<file path="src/rtl/usb_tx.sv">
// USB 2.0 LS/FS transmitter: SYNC, bit-stuffed NRZI data (LSB first) and EOP onto D+/D-.
// Optional packet abort (bit-stuff violation then EOP) built when USB_TX_ABORT_EN is defined.
package types;
  typedef enum logic [1:0] {
    D_SE0 = 2'b00,
    D_K   = 2'b01,
    D_J   = 2'b10
  } d_port_t;
endpackage

module usb_tx #(
  parameter int unsigned CLK_DIV = 4
) (
  input  logic          clk,
  input  logic          rstx,
  input  logic [7:0]    tx_data,
  input  logic          tx_valid,
  output logic          tx_ready,
`ifdef USB_TX_ABORT_EN
  input  logic          tx_abort,
`endif
  output types::d_port_t d,
  output logic          oe,
  output logic          active
);
  import types::*;

  localparam int unsigned DW = $clog2(CLK_DIV);

  typedef enum logic [2:0] {
    IDLE,
    SYNC,
    DATA,
    EOP_SE0,
    EOP_J
`ifdef USB_TX_ABORT_EN
    , ABORT
`endif
  } state_t;

  state_t          state_q, state_d;
  logic [DW-1:0]   div_q, div_d;
  logic [2:0]      bit_q, bit_d;
  logic [7:0]      byte_q, byte_d;
  logic [2:0]      ones_q, ones_d;
  d_port_t         line_q, line_d;
  logic            oe_q, oe_d;
  logic            act_q, act_d;
`ifdef USB_TX_ABORT_EN
  logic            abort_q, abort_d;
  logic            abort_req;
`endif

  logic            bnd;
  logic            last;
  logic            stuff;
  logic            send;
  logic            sbit;
  logic [2:0]      nxt;

  always_ff @(posedge clk or negedge rstx) begin
    if (!rstx) begin
      state_q <= IDLE;
      div_q   <= '0;
      bit_q   <= '0;
      byte_q  <= '0;
      ones_q  <= '0;
      line_q  <= D_J;
      oe_q    <= 1'b0;
      act_q   <= 1'b0;
`ifdef USB_TX_ABORT_EN
      abort_q <= 1'b0;
`endif
    end else begin
      state_q <= state_d;
      div_q   <= div_d;
      bit_q   <= bit_d;
      byte_q  <= byte_d;
      ones_q  <= ones_d;
      line_q  <= line_d;
      oe_q    <= oe_d;
      act_q   <= act_d;
`ifdef USB_TX_ABORT_EN
      abort_q <= abort_d;
`endif
    end
  end

  // Decisions are taken on the last clock of each bit period (bnd); the stuff
  // check precedes the load point so a stuff bit after a byte's last '1' delays it.
  always_comb begin
    state_d  = state_q;
    div_d    = div_q + DW'(1);
    bit_d    = bit_q;
    byte_d   = byte_q;
    ones_d   = ones_q;
    line_d   = line_q;
    oe_d     = oe_q;
    act_d    = act_q;
    tx_ready = 1'b0;
    send     = 1'b0;
    sbit     = 1'b0;
    bnd      = &div_q;
    last     = (bit_q == 3'd7);
    stuff    = (ones_q == 3'd6);
    nxt      = bit_q + 3'd1;
`ifdef USB_TX_ABORT_EN
    abort_d   = abort_q;
    abort_req = abort_q | tx_abort;
`endif

    unique case (state_q)
      IDLE: begin
        div_d  = '0;
        ones_d = '0;
        line_d = D_J;
        oe_d   = 1'b0;
        act_d  = 1'b0;
`ifdef USB_TX_ABORT_EN
        abort_d = 1'b0;
`endif
        if (tx_valid) begin
          state_d = SYNC;
          byte_d  = 8'h80;
          bit_d   = '0;
          send    = 1'b1;
          sbit    = 1'b0;
          oe_d    = 1'b1;
          act_d   = 1'b1;
        end
      end
      SYNC, DATA: begin
`ifdef USB_TX_ABORT_EN
        abort_d = abort_req;
`endif
        if (bnd) begin
`ifdef USB_TX_ABORT_EN
          if (abort_req) begin
            state_d = ABORT;
            bit_d   = '0;
            abort_d = 1'b0;
          end else
`endif
          if (stuff) begin
            send = 1'b1;
            sbit = 1'b0;
          end else if (!last) begin
            bit_d = nxt;
            send  = 1'b1;
            sbit  = byte_q[nxt];
          end else if (tx_valid) begin
            tx_ready = 1'b1;
            state_d  = DATA;
            byte_d   = tx_data;
            bit_d    = '0;
            send     = 1'b1;
            sbit     = tx_data[0];
          end else begin
            state_d = EOP_SE0;
            bit_d   = '0;
            line_d  = D_SE0;
          end
        end
      end
      EOP_SE0: begin
        if (bnd) begin
          bit_d = nxt;
          if (bit_q[0]) begin
            state_d = EOP_J;
            line_d  = D_J;
          end
        end
      end
      EOP_J: begin
        if (bnd) begin
          state_d = IDLE;
          div_d   = '0;
          oe_d    = 1'b0;
          act_d   = 1'b0;
        end
      end
`ifdef USB_TX_ABORT_EN
      ABORT: begin
        if (bnd) begin
          if (last) begin
            state_d = EOP_SE0;
            bit_d   = '0;
            line_d  = D_SE0;
          end else begin
            bit_d = nxt;
          end
        end
      end
`endif
      default: state_d = IDLE;
    endcase

    if (send) begin
      if (!sbit) begin
        line_d = (line_q == D_K) ? D_J : D_K;
        ones_d = '0;
      end else begin
        ones_d = ones_q + 3'd1;
      end
    end
  end

  assign d      = line_q;
  assign oe     = oe_q;
  assign active = act_q;

endmodule
</file>
<file path="config.mk">
export PLATFORM = ihp-sg13g2
export DESIGN_NAME = usb_tx
export DESIGN_NICKNAME = d
export VERILOG_FILES = /design/src/rtl/usb_tx.sv
export SDC_FILE = /design/constraint.sdc
export NUM_CORES = 1
export LEC_CHECK = 0
export ABC_AREA = 0
export BUFFER_PORTS_ARGS = -buffer_cell sg13g2_buf_1
export CORE_AREA = 20 20 89 92
export CTS_CLUSTER_DIAMETER = 100
export DETAILED_ROUTE_END_ITERATION = 8
export DIE_AREA = 0 0 109 112
export PLACE_DENSITY = 0.75
export SLEW_MARGIN = 20
export SYNTH_ARGS = -nofsm -noshare
export SYNTH_HDL_FRONTEND = slang
export SYNTH_SLANG_ARGS = --single-unit
export TNS_END_PERCENT = 5
</file>
<file path="constraint.sdc">
create_clock -name clk -period 1.8 [get_ports clk]
set_input_delay 0.36 -clock clk [delete_from_list [all_inputs] [get_ports clk]]
set_output_delay 0.36 -clock clk [all_outputs]
set_load 0.02 [all_outputs]
</file>
; ---- Yosys cells after proc, flatten, opt, wreduce, memory -nomap -nowiden
; Cells that the tools add are included.
[word_totals]
ff_bits = 22
inputBits = 11
out_inout_bits = 5
elab_cells = 91
[classes]
addsub = 3
n_lt_le_gt_ge = 1
n_eq_ne = 15
mux = 54
reduce_logical = 11
[op_table]
columns = cell, count
row1 = $mux W3, 15
row2 = $mux W8, 5
row3 = $mux W2, 10
row4 = $mux W1, 16
row5 = $ne A2 B2 Y1 const B, 8
row6 = $pmux W8 S2, 1
row7 = $pmux W3 S4, 1
row8 = $eq A3 B3 Y1 const B, 3
row9 = $pmux W3 S3, 1
row10 = $reduce_and A7 Y1, 1
row11 = $add A3 B1 Y3 const B, 2
row12 = $eq A3 B2 Y1 const B, 2
row13 = $pmux W2 S3, 1
row14 = $reduce_and A6 Y1, 1
row15 = $reduce_bool A2 Y1, 3
row16 = $reduce_and A5 Y1, 1
row17 = $lt A3 B4 Y1 const B, 1
row18 = $pmux W1 S2, 2
row19 = $pmux W2 S2, 1
row20 = $reduce_and A2 Y1, 2
row21 = $bmux W1 S3, 1
row22 = $eq A3 B1 Y1 const B, 1
row23 = $logic_not A3 Y1, 1
row24 = $reduce_bool A3 Y1, 1
row25 = other kinds (3), 3

; ---- Longest topological paths before layout
; Gate-level depths: netlist of the first run.
[depth]
word_depth = 9
ltp_mapped = 8
mapped_depth_nobuf = 5

; ---- Worst setup path before layout of the first run
; No wires, ideal clock.
[synth_path]
path_kind = reg-to-reg
start = reg bit_q[1]
end = reg line_q[0] (netlist: d[0])
setup_time_ps = 118
arrival_ps = 1112
required_time_ps = 1682
setup_slack_ps = 570
stages_incl_launch_ff = 7
path_buffers = 1
period_less_slack_ps = 1230
path_cell_list = dfrbpq_1 > buf_16 > and3_2 > and4_2 > nand4_1 > and3_1 > mux2_1
[synth_between]
elab_chain_len = 9
elab_cells_between_ends = 18
[synth_lines]
columns = item, line_no
row1 = start: declaration, 43  ; logic [2:0] bit_q, bit_d;
row2 = start signal: assignment, 77  ; bit_q <= bit_d;
row3 = $add A3 B1 Y3, 106  ; nxt = bit_q + 3'd1;
row4 = $bmux W1 S3, 150  ; sbit = byte_q[nxt];
row5 = $mux W1 (not written as such), 150
row6 = $mux W1, 147  ; end else if (!last) begin
row7 = $mux W1, 144  ; if (stuff) begin
row8 = $mux W1, 136  ; if (bnd) begin
row9 = $mux W1, n/a
row10 = $mux W2, 199  ; if (!sbit) begin
row11 = $mux W2 (*), 198  ; if (send) begin
row12 = via line_d[0], 46  ; d_port_t line_q, line_d;
row13 = end signal: assignment, 80  ; line_q <= line_d;
row14 = end: declaration, 46
; Mark *: on every way through the listed nets, which the timed path passes. The rest lies on a longest branch. The select of a mux whose other input is x is not followed.
; A chain may end at the register's enable or synchronous reset.

; ---- Worst setup path after layout of the first run
[layout_path]
start = reg ones_q[1]
end = out tx_ready
[layout_between]
elab_chain_len = 4
[layout_lines]
columns = item, line_no
row1 = start: declaration, 45  ; logic [2:0] ones_q, ones_d;
row2 = start signal: assignment, 79  ; ones_q <= ones_d;
row3 = $eq A3 B3 Y1, 105  ; stuff = (ones_q == 3'd6);
row4 = $mux W1, 144
row5 = $mux W1, 136
row6 = $mux W1, 112  ; unique case (state_q)
row7 = end: declaration, 18  ; output logic tx_ready,
; Every way passes these cells.

==> results of run 1 <==
Yosys cell counts, types with 4 or more instances:
master | n | area, um^2
sg13g2_nand2b_1 | 5 | 45.4
sg13g2_nor2b_1 | 9 | 81.6
sg13g2_mux2_1 | 6 | 109
sg13g2_dfrbpq_1 | 21 | 1030
sg13g2_inv_1 | 9 | 49.0
sg13g2_a21oi_1 | 9 | 81.6
sg13g2_o21ai_1 | 17 | 154
sg13g2_nor2_1 | 20 | 145
sg13g2_nor3_1 | 7 | 63.5
sg13g2_nand3_1 | 5 | 45.4
sg13g2_nand3b_1 | 4 | 50.8
sg13g2_nand4_1 | 4 | 43.5
sg13g2_buf_1 | 8 | 58.1
sg13g2_a221oi_1 | 7 | 102
sg13g2_nand2_1 | 11 | 79.8
layout make-up:
| cell class | instances | area (um^2) |
|---|---|---|
| Sequential cell | 21 | 1030 |
| Inverter | 9 | 49.0 |
| Fill cell | 277 | 2040 |
| Timing Repair Buffer | 25 | 181 |
| Clock buffer | 5 | 45.4 |
| Clock inverter | 3 | 16.3 |
| Multi-Input combinational cell | 129 | 1310 |
flip-flops by register name, summed over array words and instances, names as in the netlist:
signal   flops
byte_q       7
d            2
active       1
ones_q       3
div_q        2
bit_q        3
state_q      3
path summary, 6_finish.rpt:
kind                                start         to  slack (ns)  cells after the start
min in group asynchronous            rstx  ones_q[2]        0.47                      1
worst min register to register     active     active        0.32                      2
worst max register to register  ones_q[0]  byte_q[6]        0.35                      6
worst max-delay path            ones_q[1]   tx_ready        0.32                      4
worst min-delay path               active     active        0.32                      2
max in group asynchronous            rstx   div_q[1]        1.02                      2
cell families after synthesis:
family	count (synthesis)	synth area share [%]
multiplexers	6	4.34
AO/OA/AOI/OAI	39	16.3
AND/OR/NAND/NOR	82	30.5
flip-flops	21	41.0
buffers and inverters	20	6.79
XOR/XNOR	2	1.16
through the flow:
stage / power [mW] / std cells
detailed placement: 1.81 / 184
finish: 1.97 / 192
floorplan: 1.65 / 170
CTS: 1.97 / 192
global placement: 1.78 / 184
global route: 2.10 / 192
critical path, stage by stage (launching register included):
cell	delay, ns
sg13g2_dfrbpq_1	0.23
sg13g2_nand3b_1	0.27
sg13g2_and4_2	0.22
sg13g2_and3_1	0.09
sg13g2_buf_1	0.11
layer usage:
metal	up-vias	wire, um	global-route usage, %
Metal5	-	0	0
Metal1	662	-	-
Metal3	34	2050	8.48
Metal4	0	179	0
Metal2	572	2430	15.0
report_power, final:
group / switching [mW] / internal, mW / total [mW]
clock network: 0.103 / 0.0605 / 0.164
logic: 0.433 / 0.351 / 0.783
registers: 0.110 / 0.914 / 1.02
==> impl_summary.txt, run 1 <==
----------------------------------------------------
[Outcome]
  Outcome ... completed

[Finish]
  Share of layout cells above drive strength 1 ... 4.69%
  Post-route cell area ... 2630 um^2
  Most frequent standard cell in the layout excluding fill and tap cells ... sg13g2_buf_1
  Finished Core Util ... 56.4%
  P&R area growth vs syn ... 4.84%
  Net total in the final layout ... 202
  Commonest non-fill, non-tap cells in the layout ... sg13g2_buf_1, sg13g2_dfrbpq_1, sg13g2_nor2_1
  Diode insertion count for antenna repair ... 0

[CTS]
  Clock transition at the registers of the reported paths ... 0.06 ns
  Number of buffers inserted during clock tree synthesis ... 5
  Insertion delay to the later sink of the worst-skew pair ... 0.20 ns
  Post-CTS setup-driven buffer insertion count ... 0
  Clock tree from TritonCTS ... built
  Post-cts gate resize count ... 0
  Post-CTS Hold Buffers ... 0
  H-tree depth ... 2
  CTS Sinks ... 21
  Root Driver ... sg13g2_buf_2
  Max Buffers Root-to-Sink ... 2

[Global route]
  Global-route wire length before repair ... 7.77 mm
  Antenna violations before repair ... 0
  Global-route congestion overflow total ... 0
  Combined global-route utilization of all metal layers ... 5.63%
  Pin count of the biggest net entering global routing ... 9
  Vias in the first global route ... 1,296

[Logic synthesis]
  Cell variety after synth ... 31
  Ys Warns ... 1
  Synth Flop Type ... sg13g2_dfrbpq_1
  Post-Syn Area per Cell ... 14.8 um^2
  Post-Synthesis Cells ... 170
  Post-synthesis cell area ... 2510 um^2
  Share of the yosys chip area belonging to registers ... 41.0%
  Number of register bits inferred by synthesis ... 21
  Synthesized netlist net count ... 181

[Route]
  Violation count after the first detailed-route iteration ... 114
  Avg Vias per Cell ... 6.60
  DRT Pass-1 Iters ... 4
  Final Routed Wirelength ... 4.65 mm
  Total number of vias ... 1,268
  Post-detailed-route count of antenna-violating nets ... 0
  Average routed wire per standard cell ... 24.2 um
  DRC errors left ... 0

[Timing]
  Worst Max-Slew Pin Slew ... 0.382 ns
  Setup repair after global routing missed its margin ... false
  Maximum achievable frequency ... 675 MHz
  Pins over their fanout limit ... 0
  Final clock period utilization by the worst path ... 82.3%
  Final worst slack ... 0.318 ns
  Worst-case hold slack ... 0.321 ns
  Clk_skew ... 0.00490 ns
  Sum of negative setup slack ... 0 ns
  Number of endpoints failing setup at the final stage ... 0
  Minimum period implied by the final worst setup slack ... 1.48 ns
  Final hold violations ... 0
  Pins over their slew limit ... 0
  Worst slew margin ... 84.8%

[Placement]
  Final HPWL from detailed placement ... 3.60 mm
  Placed cell area ... 2570 um^2
  Global placer's final weighted congestion ... 0.504
  I/O Buffers ... 15
  Worst slack at placement ... 0.331 ns

[Floorplanning]
  Initial core utilization ... 53.8%
  Taps Inserted ... 0
  Core Box Area ... 4670 um^2
  Die Outline Area ... 12,200 um^2
  Placement Rows ... 18
  Height of the chip ... 112 um
  Number of primary I/O pins ... 16
  Die Width ... 109 um

[Power]
  Worst VDD drop ... 3.81 mV
  Leakage power ... 134 nW
  Total power per unit cell area ... 749 nW/um^2

[Job]
  Max-capacitance violation count ... 0

[Setup path]
  Category of the worst setup path launch point ... flop
  Data required time of the worst path ... 1.44 ns
  Data arrival time of the critical path ... 1.12 ns
  Worst Setup End Kind ... output pin
  Biggest fanout along the worst timing path ... 8
  Worst setup path category ... reg2out

[Min path]
  Path category of the worst min-delay check ... reg2reg

----------------------------------------------------
Power figures use the tool's default switching activity.
==> inputs of run 2 (changes only) <==
Settings changed: CORE_AREA 20 20 89 92 to 20 20 90 93, DIE_AREA 0 0 109 112 to 0 0 110 113, PLACE_DENSITY 0.75 to 0.76.
Clock period 1.8 ns to 1.35 ns, I/O delays scaled along.
==> run 2 against run 1 <==
  * Register-to-register slack got worse by 0.27 ns
  * Non-clock buffer count rose by 13
  * Global-route usage is 0.081 points lower
  * Wire length up 2.2%
  * Clock power grew 77%
  * Worst hold slack got worse by 0.010 ns
  * Clock skew is essentially flat
  * Setup slack worse by 0.27 ns
  * Via count rose by 2.2%
  * Sequential power is 37% higher
  * Final cell count is 6.8% higher
  * Sequential cell count unchanged
  * Largest power group unchanged
==> impl_summary.txt, run 2 (synthesis gave the netlist of run 1 again) <==
----------------------------------------------------
[Outcome]
  Outcome ... completed

[Global route]
  Vias in the first global route ... 1,247 (-3.8%)
  Global-route congestion overflow total ... 0 (unchanged)
  Antenna violations before repair ... 0 (unchanged)
  Global-route wire length before repair ... 7.74 mm (-0.36%)
  Pin count of the biggest net entering global routing ... 9 (unchanged)
  Combined global-route utilization of all metal layers ... 5.55% (-0.081 points)

[Timing]
  Minimum period implied by the final worst setup slack ... 1.30 ns
  Final clock period utilization by the worst path ... 96.5%
  Final hold violations ... 0 (unchanged)
  Clk_skew ... 0.00467 ns (-0.000231 ns)
  Maximum achievable frequency ... 768 MHz
  Number of endpoints failing setup at the final stage ... 0 (unchanged)
  Sum of negative setup slack ... 0 ns (unchanged)
  Worst slew margin ... 89.0% (+4.3 points)
  Pins over their slew limit ... 0 (unchanged)
  Worst Max-Slew Pin Slew ... 0.275 ns (-0.107 ns)
  Pins over their fanout limit ... 0 (unchanged)
  Setup repair after global routing missed its margin ... true

[Route]
  Final Routed Wirelength ... 4.76 mm (+2.2%)
  Total number of vias ... 1,296 (+2.2%)
  Average routed wire per standard cell ... 23.2 um (-4.2%)
  DRC errors left ... 0 (unchanged)
  DRT Pass-1 Iters ... 4 (unchanged)
  Post-detailed-route count of antenna-violating nets ... 0 (unchanged)
  Avg Vias per Cell ... 6.32 (-4.3%)
  Violation count after the first detailed-route iteration ... 155 (+36%)

[Finish]
  P&R area growth vs syn ... 9.97%
  Largest register by flop count ... byte_q
  Finished Core Util ... 58.3% (+1.9 points)
  Most frequent standard cell in the layout excluding fill and tap cells ... sg13g2_buf_1
  Share of layout cells above drive strength 1 ... 6.34% (+1.7 points)
  Number of inserted filler cells in the final layout ... 260 (-6.1%)
  Post-route cell area ... 2760 um^2 (+4.9%)
  Net total in the final layout ... 215 (+6.4%)
  Diode insertion count for antenna repair ... 0 (unchanged)
  Number of flip-flops under the largest register name ... 7 (unchanged)
  Final Non-Filler Cells ... 205 (+6.8%)
  Commonest non-fill, non-tap cells in the layout ... sg13g2_buf_1, sg13g2_nor2_1, sg13g2_dfrbpq_1

[CTS]
  Root Driver ... sg13g2_buf_4
  Max Buffers Root-to-Sink ... 2 (unchanged)
  H-tree depth ... 2 (unchanged)
  Clock tree from TritonCTS ... built
  CTS Sinks ... 21 (unchanged)
  Number of buffers inserted during clock tree synthesis ... 5 (unchanged)
  Clock transition at the registers of the reported paths ... 0.05 ns (about the same)
  Insertion delay to the later sink of the worst-skew pair ... 0.19 ns (about the same)

[Power]
  Total power per unit cell area ... 999 nW/um^2 (+34%)
  Switching power of the nets ... 0.896 mW (+39%)
  Internal ... 1.86 mW (+41%)
  Fraction of power spent switching nets ... 32.5% (-0.31 points)
  Leakage power ... 135 nW (+0.45%)
  Share of total power in combinational logic ... 38.7% (-1.0 points)
  Clock share of power ... 10.5% (+2.2 points)
  Worst VDD drop ... 5.26 mV (+38%)
  Sequential share of power ... 50.8% (-1.1 points)

[Placement]
  Number of instances in the placed design ... 194 (+5.4%)
  Final HPWL from detailed placement ... 3.67 mm (+2.0%)
  I/O Buffers ... 15 (unchanged)
  Placed cell area ... 2640 um^2 (+2.8%)
  Global placer's final weighted congestion ... 0.483 (-4.1%)

[Setup path]
  Data arrival time of the critical path ... 1.03 ns (-0.09 ns)
  Biggest fanout along the worst timing path ... 7 (-1)
  Delay of the slowest cell on the worst path ... 0.23 ns (-0.04 ns)
  Category of the worst setup path launch point ... flop
  Data required time of the worst path ... 1.08 ns (-0.36 ns)
  CP max stage cell ... sg13g2_dfrbpq_1
  R2r setup slk ... 0.08 ns (-0.27 ns)
  Worst Setup End Kind ... output pin
  Worst r2r src ... ones_q[0]
  R2r worst-path depth ... 7 (+1)
  Worst reg2reg path endpoint ... ones_q[1]
  Worst setup path category ... reg2out
  Critical-path cell list ... nand3b_1, and4_2, and3_1, buf_2

[Floorplanning]
  Initial core utilization ... 53.0% (-0.74 points)
  Number of primary I/O pins ... 16 (unchanged)
  Taps Inserted ... 0 (unchanged)
  Die Outline Area ... 12,400 um^2 (+1.8%)
  Placement Rows ... 18 (unchanged)
  Die Width ... 110 um (+0.92%)
  Core Box Area ... 4740 um^2 (+1.4%)
  Height of the chip ... 113 um (+0.89%)

[Job]
  Max-capacitance violation count ... 0 (unchanged)

[Min path]
  Beginning of the worst hold path ... tx_data[6]
  Cell depth of the worst min-delay path ... 3 (+1)
  Worst hold path endpoint ... byte_q[6]
  Path category of the worst min-delay check ... in2reg

----------------------------------------------------
run 2: cell types whose count changed in the layout (fill, tap and decap cells not counted):
cell and change:
sg13g2_buf_4 +5, sg13g2_dfrbpq_1 -2, sg13g2_dfrbpq_2 +2, sg13g2_buf_2 -3, sg13g2_buf_1 +11
run 2: worst max-delay path by stage:
stage                   start         to  slack (ns)  cells after the start
floorplan            bit_q[1]       d[0]        0.12                      6
global placement     bit_q[1]  byte_q[6]        0.10                      6
detailed placement   bit_q[1]  byte_q[4]        0.03                      6
CTS                  bit_q[2]   tx_ready        0.05                      4
global route        ones_q[0]  byte_q[1]       -0.01                      7
finish              ones_q[0]   tx_ready        0.05                      4
run 2: final cells by class:
type	instances	area, um^2	share of cell area (%)
inverters	9	49.0	1.77
flip-flops and latches	21	1030	37.4
multi-input cells	129	1310	47.5
clock buffers	5	72.6	2.63
repair buffers	38	279	10.1
clock inverters	3	16.3	0.591
run 2: power by group through the flow:
stage	clock network, mW	logic (mW)	registers [mW]
4_1_cts	0.297	1.05	1.40
3_3_place_gp	0	1.00	1.40
5_1_grt	0.320	1.19	1.43
2_1_floorplan	0	0.843	1.36
6_report	0.291	1.07	1.40
3_5_place_dp	0	1.04	1.40
run 2: through the flow:
step / hold slack [ns] / setup WS (ns) / total power [mW]
after global placement: 0.295 / 0.102 / 2.40
after detailed placement: 0.307 / 0.0266 / 2.44
after floorplan: 0.286 / 0.120 / 2.20
after global routing: 0.318 / -0.0142 / 2.93
after CTS: 0.299 / 0.0474 / 2.75
final: 0.311 / 0.0479 / 2.76
run 2: worst max-delay path: cells and delay by family (launching register included):
| family | cells | cell delay, ns |
|---|---|---|
| flip-flops | 1 | 0.23 |
| buffers and inverters | 1 | 0.10 |
| AND/OR/NAND/NOR | 3 | 0.52 |
run 2: metal layers:
layer | GRT usage (%) | routed length [um]
Metal4 | 0 | 147
Metal5 | 0 | 0
Metal2 | 14.8 | 2570
Metal3 | 8.39 | 2040
run 2: what timing repair did:
action | in CTS | in global routing
hold endpoints to repair | 0 | 0
gates resized for setup | 3 | 1
cloned | 0 | 0
pin swaps | 0 | 3
endpoints found under the setup margin | 1 | 10
setup buffers | 1 | 2
hold buffers | 0 | 0
==> inputs of run 3 (changes only) <==
Settings changed: CORE_AREA 20 20 90 93 to 20 20 94 97, DIE_AREA 0 0 110 113 to 0 0 114 117, PLACE_DENSITY 0.76 to 0.69.
==> run 3 against run 2 <==
  * First-iteration DRC count is 28% lower
  * Largest cell class unchanged
  * Critical path depth did not move
  * Final cell count down 0.49%
  * Sequential share of layout area increased by 0.14 points
  * Combinational power about the same
==> impl_summary.txt, run 3 (synthesis gave the netlist of run 1 again) <==
----------------------------------------------------
[Setup path]
  Delay of the slowest cell on the worst path ... 0.22 ns (about the same)
  CP max stage cell ... sg13g2_dfrbpq_2
  Capturing instance or port of the critical path ... tx_ready
  R2r setup slk ... 0.12 ns (+0.04 ns)
  Data required time of the worst path ... 1.08 ns (about the same)
  Worst Setup End Kind ... output pin
  Data arrival time of the critical path ... 1.04 ns (about the same)
  R2r worst-path depth ... 7 (unchanged)
  First element of the critical path ... bit_q[1]
  Worst reg2reg path endpoint ... byte_q[4]
  Category of the worst setup path launch point ... flop
  Worst setup path category ... reg2out
  Biggest fanout along the worst timing path ... 5 (-2)
  Critical-path cell list ... and3_2, and4_2, and3_1, buf_2
  Total stage count of the critical path ... 4 (unchanged)
  Worst Path Buf+Inv ... 1 (unchanged)
  Worst r2r src ... bit_q[1]
  Top delay family on crit path ... simple AND/OR/NAND/NOR gates

[Timing]
  Final hold violations ... 0 (unchanged)
  Pins over their slew limit ... 0 (unchanged)
  Minimum period implied by the final worst setup slack ... 1.31 ns (+0.00966 ns)
  Setup repair after global routing missed its margin ... true
  Maximum achievable frequency ... 762 MHz (-0.74%)
  Final worst slack ... 0.0382 ns (-0.00966 ns)
  Number of endpoints failing setup at the final stage ... 0 (unchanged)
  Pins over their fanout limit ... 0 (unchanged)
  Sum of negative setup slack ... 0 ns (unchanged)
  Clk_skew ... 0.00380 ns (-0.000868 ns)
  Final clock period utilization by the worst path ... 97.2% (+0.72 points)
  Worst slew margin ... 89.8% (+0.78 points)
  Worst Max-Slew Pin Slew ... 0.256 ns (-0.0195 ns)

[Route]
  Violation count after the first detailed-route iteration ... 112 (-28%)
  Final Routed Wirelength ... 4.89 mm (+2.9%)
  Total number of vias ... 1,305 (+0.69%)
  Metal3 wire len ... 2.22 mm (+8.8%)
  Amount of wire on Metal4 after detailed routing ... 198 um (+35%)
  Routed Metal2 length ... 2.47 mm (-4.0%)
  DRT Pass-1 Iters ... 4 (unchanged)
  Post-detailed-route count of antenna-violating nets ... 0 (unchanged)
  Average routed wire per standard cell ... 24.0 um (+3.4%)
  DRC errors left ... 0 (unchanged)
  Avg Vias per Cell ... 6.40 (+1.2%)

[Placement]
  Placed cell area ... 2650 um^2 (+0.27%)
  Number of instances in the placed design ... 195 (+0.52%)
  Global placer's final weighted congestion ... 0.488 (+0.95%)
  Worst slack at placement ... 0.0228 ns (-0.00374 ns)
  Final HPWL from detailed placement ... 3.83 mm (+4.4%)
  I/O Buffers ... 15 (unchanged)

[CTS]
  CTS Sinks ... 21 (unchanged)
  H-tree depth ... 2 (unchanged)
  Max Buffers Root-to-Sink ... 2 (unchanged)
  Clock transition at the registers of the reported paths ... 0.04 ns (about the same)
  Root Driver ... sg13g2_buf_4
  Insertion delay to the later sink of the worst-skew pair ... 0.19 ns (about the same)
  Number of buffers inserted during clock tree synthesis ... 5 (unchanged)
  Post-CTS Hold Buffers ... 0 (unchanged)
  Clock tree from TritonCTS ... built

[Floorplanning]
  Core Box Area ... 5270 um^2 (+11%)
  Die Width ... 114 um (+3.6%)
  Number of primary I/O pins ... 16 (unchanged)
  Height of the chip ... 117 um (+3.5%)
  Placement Rows ... 19 (+1)
  Initial core utilization ... 47.6% (-5.4 points)
  Taps Inserted ... 0 (unchanged)
  Die Outline Area ... 13,300 um^2 (+7.3%)

[Outcome]
  Outcome ... completed

[Power]
  Switching power of the nets ... 0.891 mW (-0.53%)
  Total power per unit cell area ... 1000 nW/um^2 (+0.40%)
  Leakage power ... 167 nW (+24%)
  Sequential share of power ... 50.6% (-0.2 points)
  Fraction of power spent switching nets ... 32.2% (-0.24 points)
  Overall power ... 2.77 mW (+0.20%)
  Internal ... 1.87 mW (+0.56%)
  Clock share of power ... 10.3% (-0.2 points)
  Share of total power in combinational logic ... 39.1% (+0.4 points)
  Worst VDD drop ... 7.27 mV (+38%)

[Finish]
  Diode insertion count for antenna repair ... 0 (unchanged)
  Post-route cell area ... 2760 um^2 (-0.20%)
  Net total in the final layout ... 214 (-0.47%)
  Largest register by flop count ... byte_q
  Most frequent standard cell in the layout excluding fill and tap cells ... sg13g2_buf_1
  P&R area growth vs syn ... 9.75%
  Number of flip-flops under the largest register name ... 7 (unchanged)
  Number of inserted filler cells in the final layout ... 310 (+19%)
  Multi-input gate area in the final layout ... 1310 um^2 (unchanged)
  Area used by sequential logic in the layout ... 1030 um^2 (+0.18%)
  Commonest non-fill, non-tap cells in the layout ... sg13g2_buf_1, sg13g2_nor2_1, sg13g2_dfrbpq_1
  Share of layout cells above drive strength 1 ... 6.86% (+0.52 points)
  Final Non-Filler Cells ... 204 (-0.49%)

[Global route]
  Combined global-route utilization of all metal layers ... 5.43% (-0.12 points)
  Global-route wire length before repair ... 7.98 mm (+3.2%)
  Antenna violations before repair ... 0 (unchanged)
  Global-route congestion overflow total ... 0 (unchanged)
  Vias in the first global route ... 1,316 (+5.5%)
  Pin count of the biggest net entering global routing ... 9 (unchanged)

[Min path]
  Path category of the worst min-delay check ... in2reg
  Cell depth of the worst min-delay path ... 3 (unchanged)

[Job]
  Max-capacitance violation count ... 0 (unchanged)

----------------------------------------------------
run 3: repair_timing:
item / 4_1_cts / 5_1_grt
setup buffers: 0 / 1
resized for setup: 4 / 0
setup endpoints to repair: 1 / 3
pin swaps: 0 / 1
run 3: how the worst min path moves through the flow:
| stage | start | end | slack [ns] |
|---|---|---|---|
| floorplan | byte_q[1] | byte_q[1] | 0.29 |
| global placement | active | active | 0.30 |
| detailed placement | active | active | 0.30 |
| CTS | tx_data[6] | byte_q[6] | 0.28 |
| global route | tx_data[6] | byte_q[6] | 0.30 |
| finish | tx_data[6] | byte_q[6] | 0.30 |
run 3: per-stage QoR:
step	hold slack (ns)	utilization, %
2_1_floorplan	0.286	-
3_5_place_dp	0.304	50.3
6_report	0.297	52.3
3_3_place_gp	0.298	50.3
4_1_cts	0.282	52.1
5_1_grt	0.302	52.3
run 3: power by group through the flow:
stage	logic, mW	registers [mW]	clock network [mW]
after floorplan	0.843	1.36	0
after global placement	1.04	1.39	0
after detailed placement	1.06	1.40	0
after CTS	1.08	1.40	0.297
after global routing	1.19	1.43	0.327
final	1.08	1.40	0.284
run 3: worst reg2reg max path: cells and delay by family (launching register included):
family                 cells  stage delay, ns
buffers and inverters      2            0.26
DFF                        1            0.22
AOI/OAI and AO/OA          2            0.20
and+or+nand+nor            3            0.42
run 3: area by class of cell:
cell class                 instances  area share [%]
multi-input combinational        129            47.6
inverter                           9            1.78
clock inverter                     3           0.592
sequential                        21            37.5
timing repair buffer              37            9.87
clock buffer                       5            2.63
run 3: routing by layer:
layer / GRT usage (%) / part of all wire, %
Metal2: 13.3 / 50
Metal3: 8.88 / 45
Metal4: 0 / 4.0
Metal5: 0 / 0.16
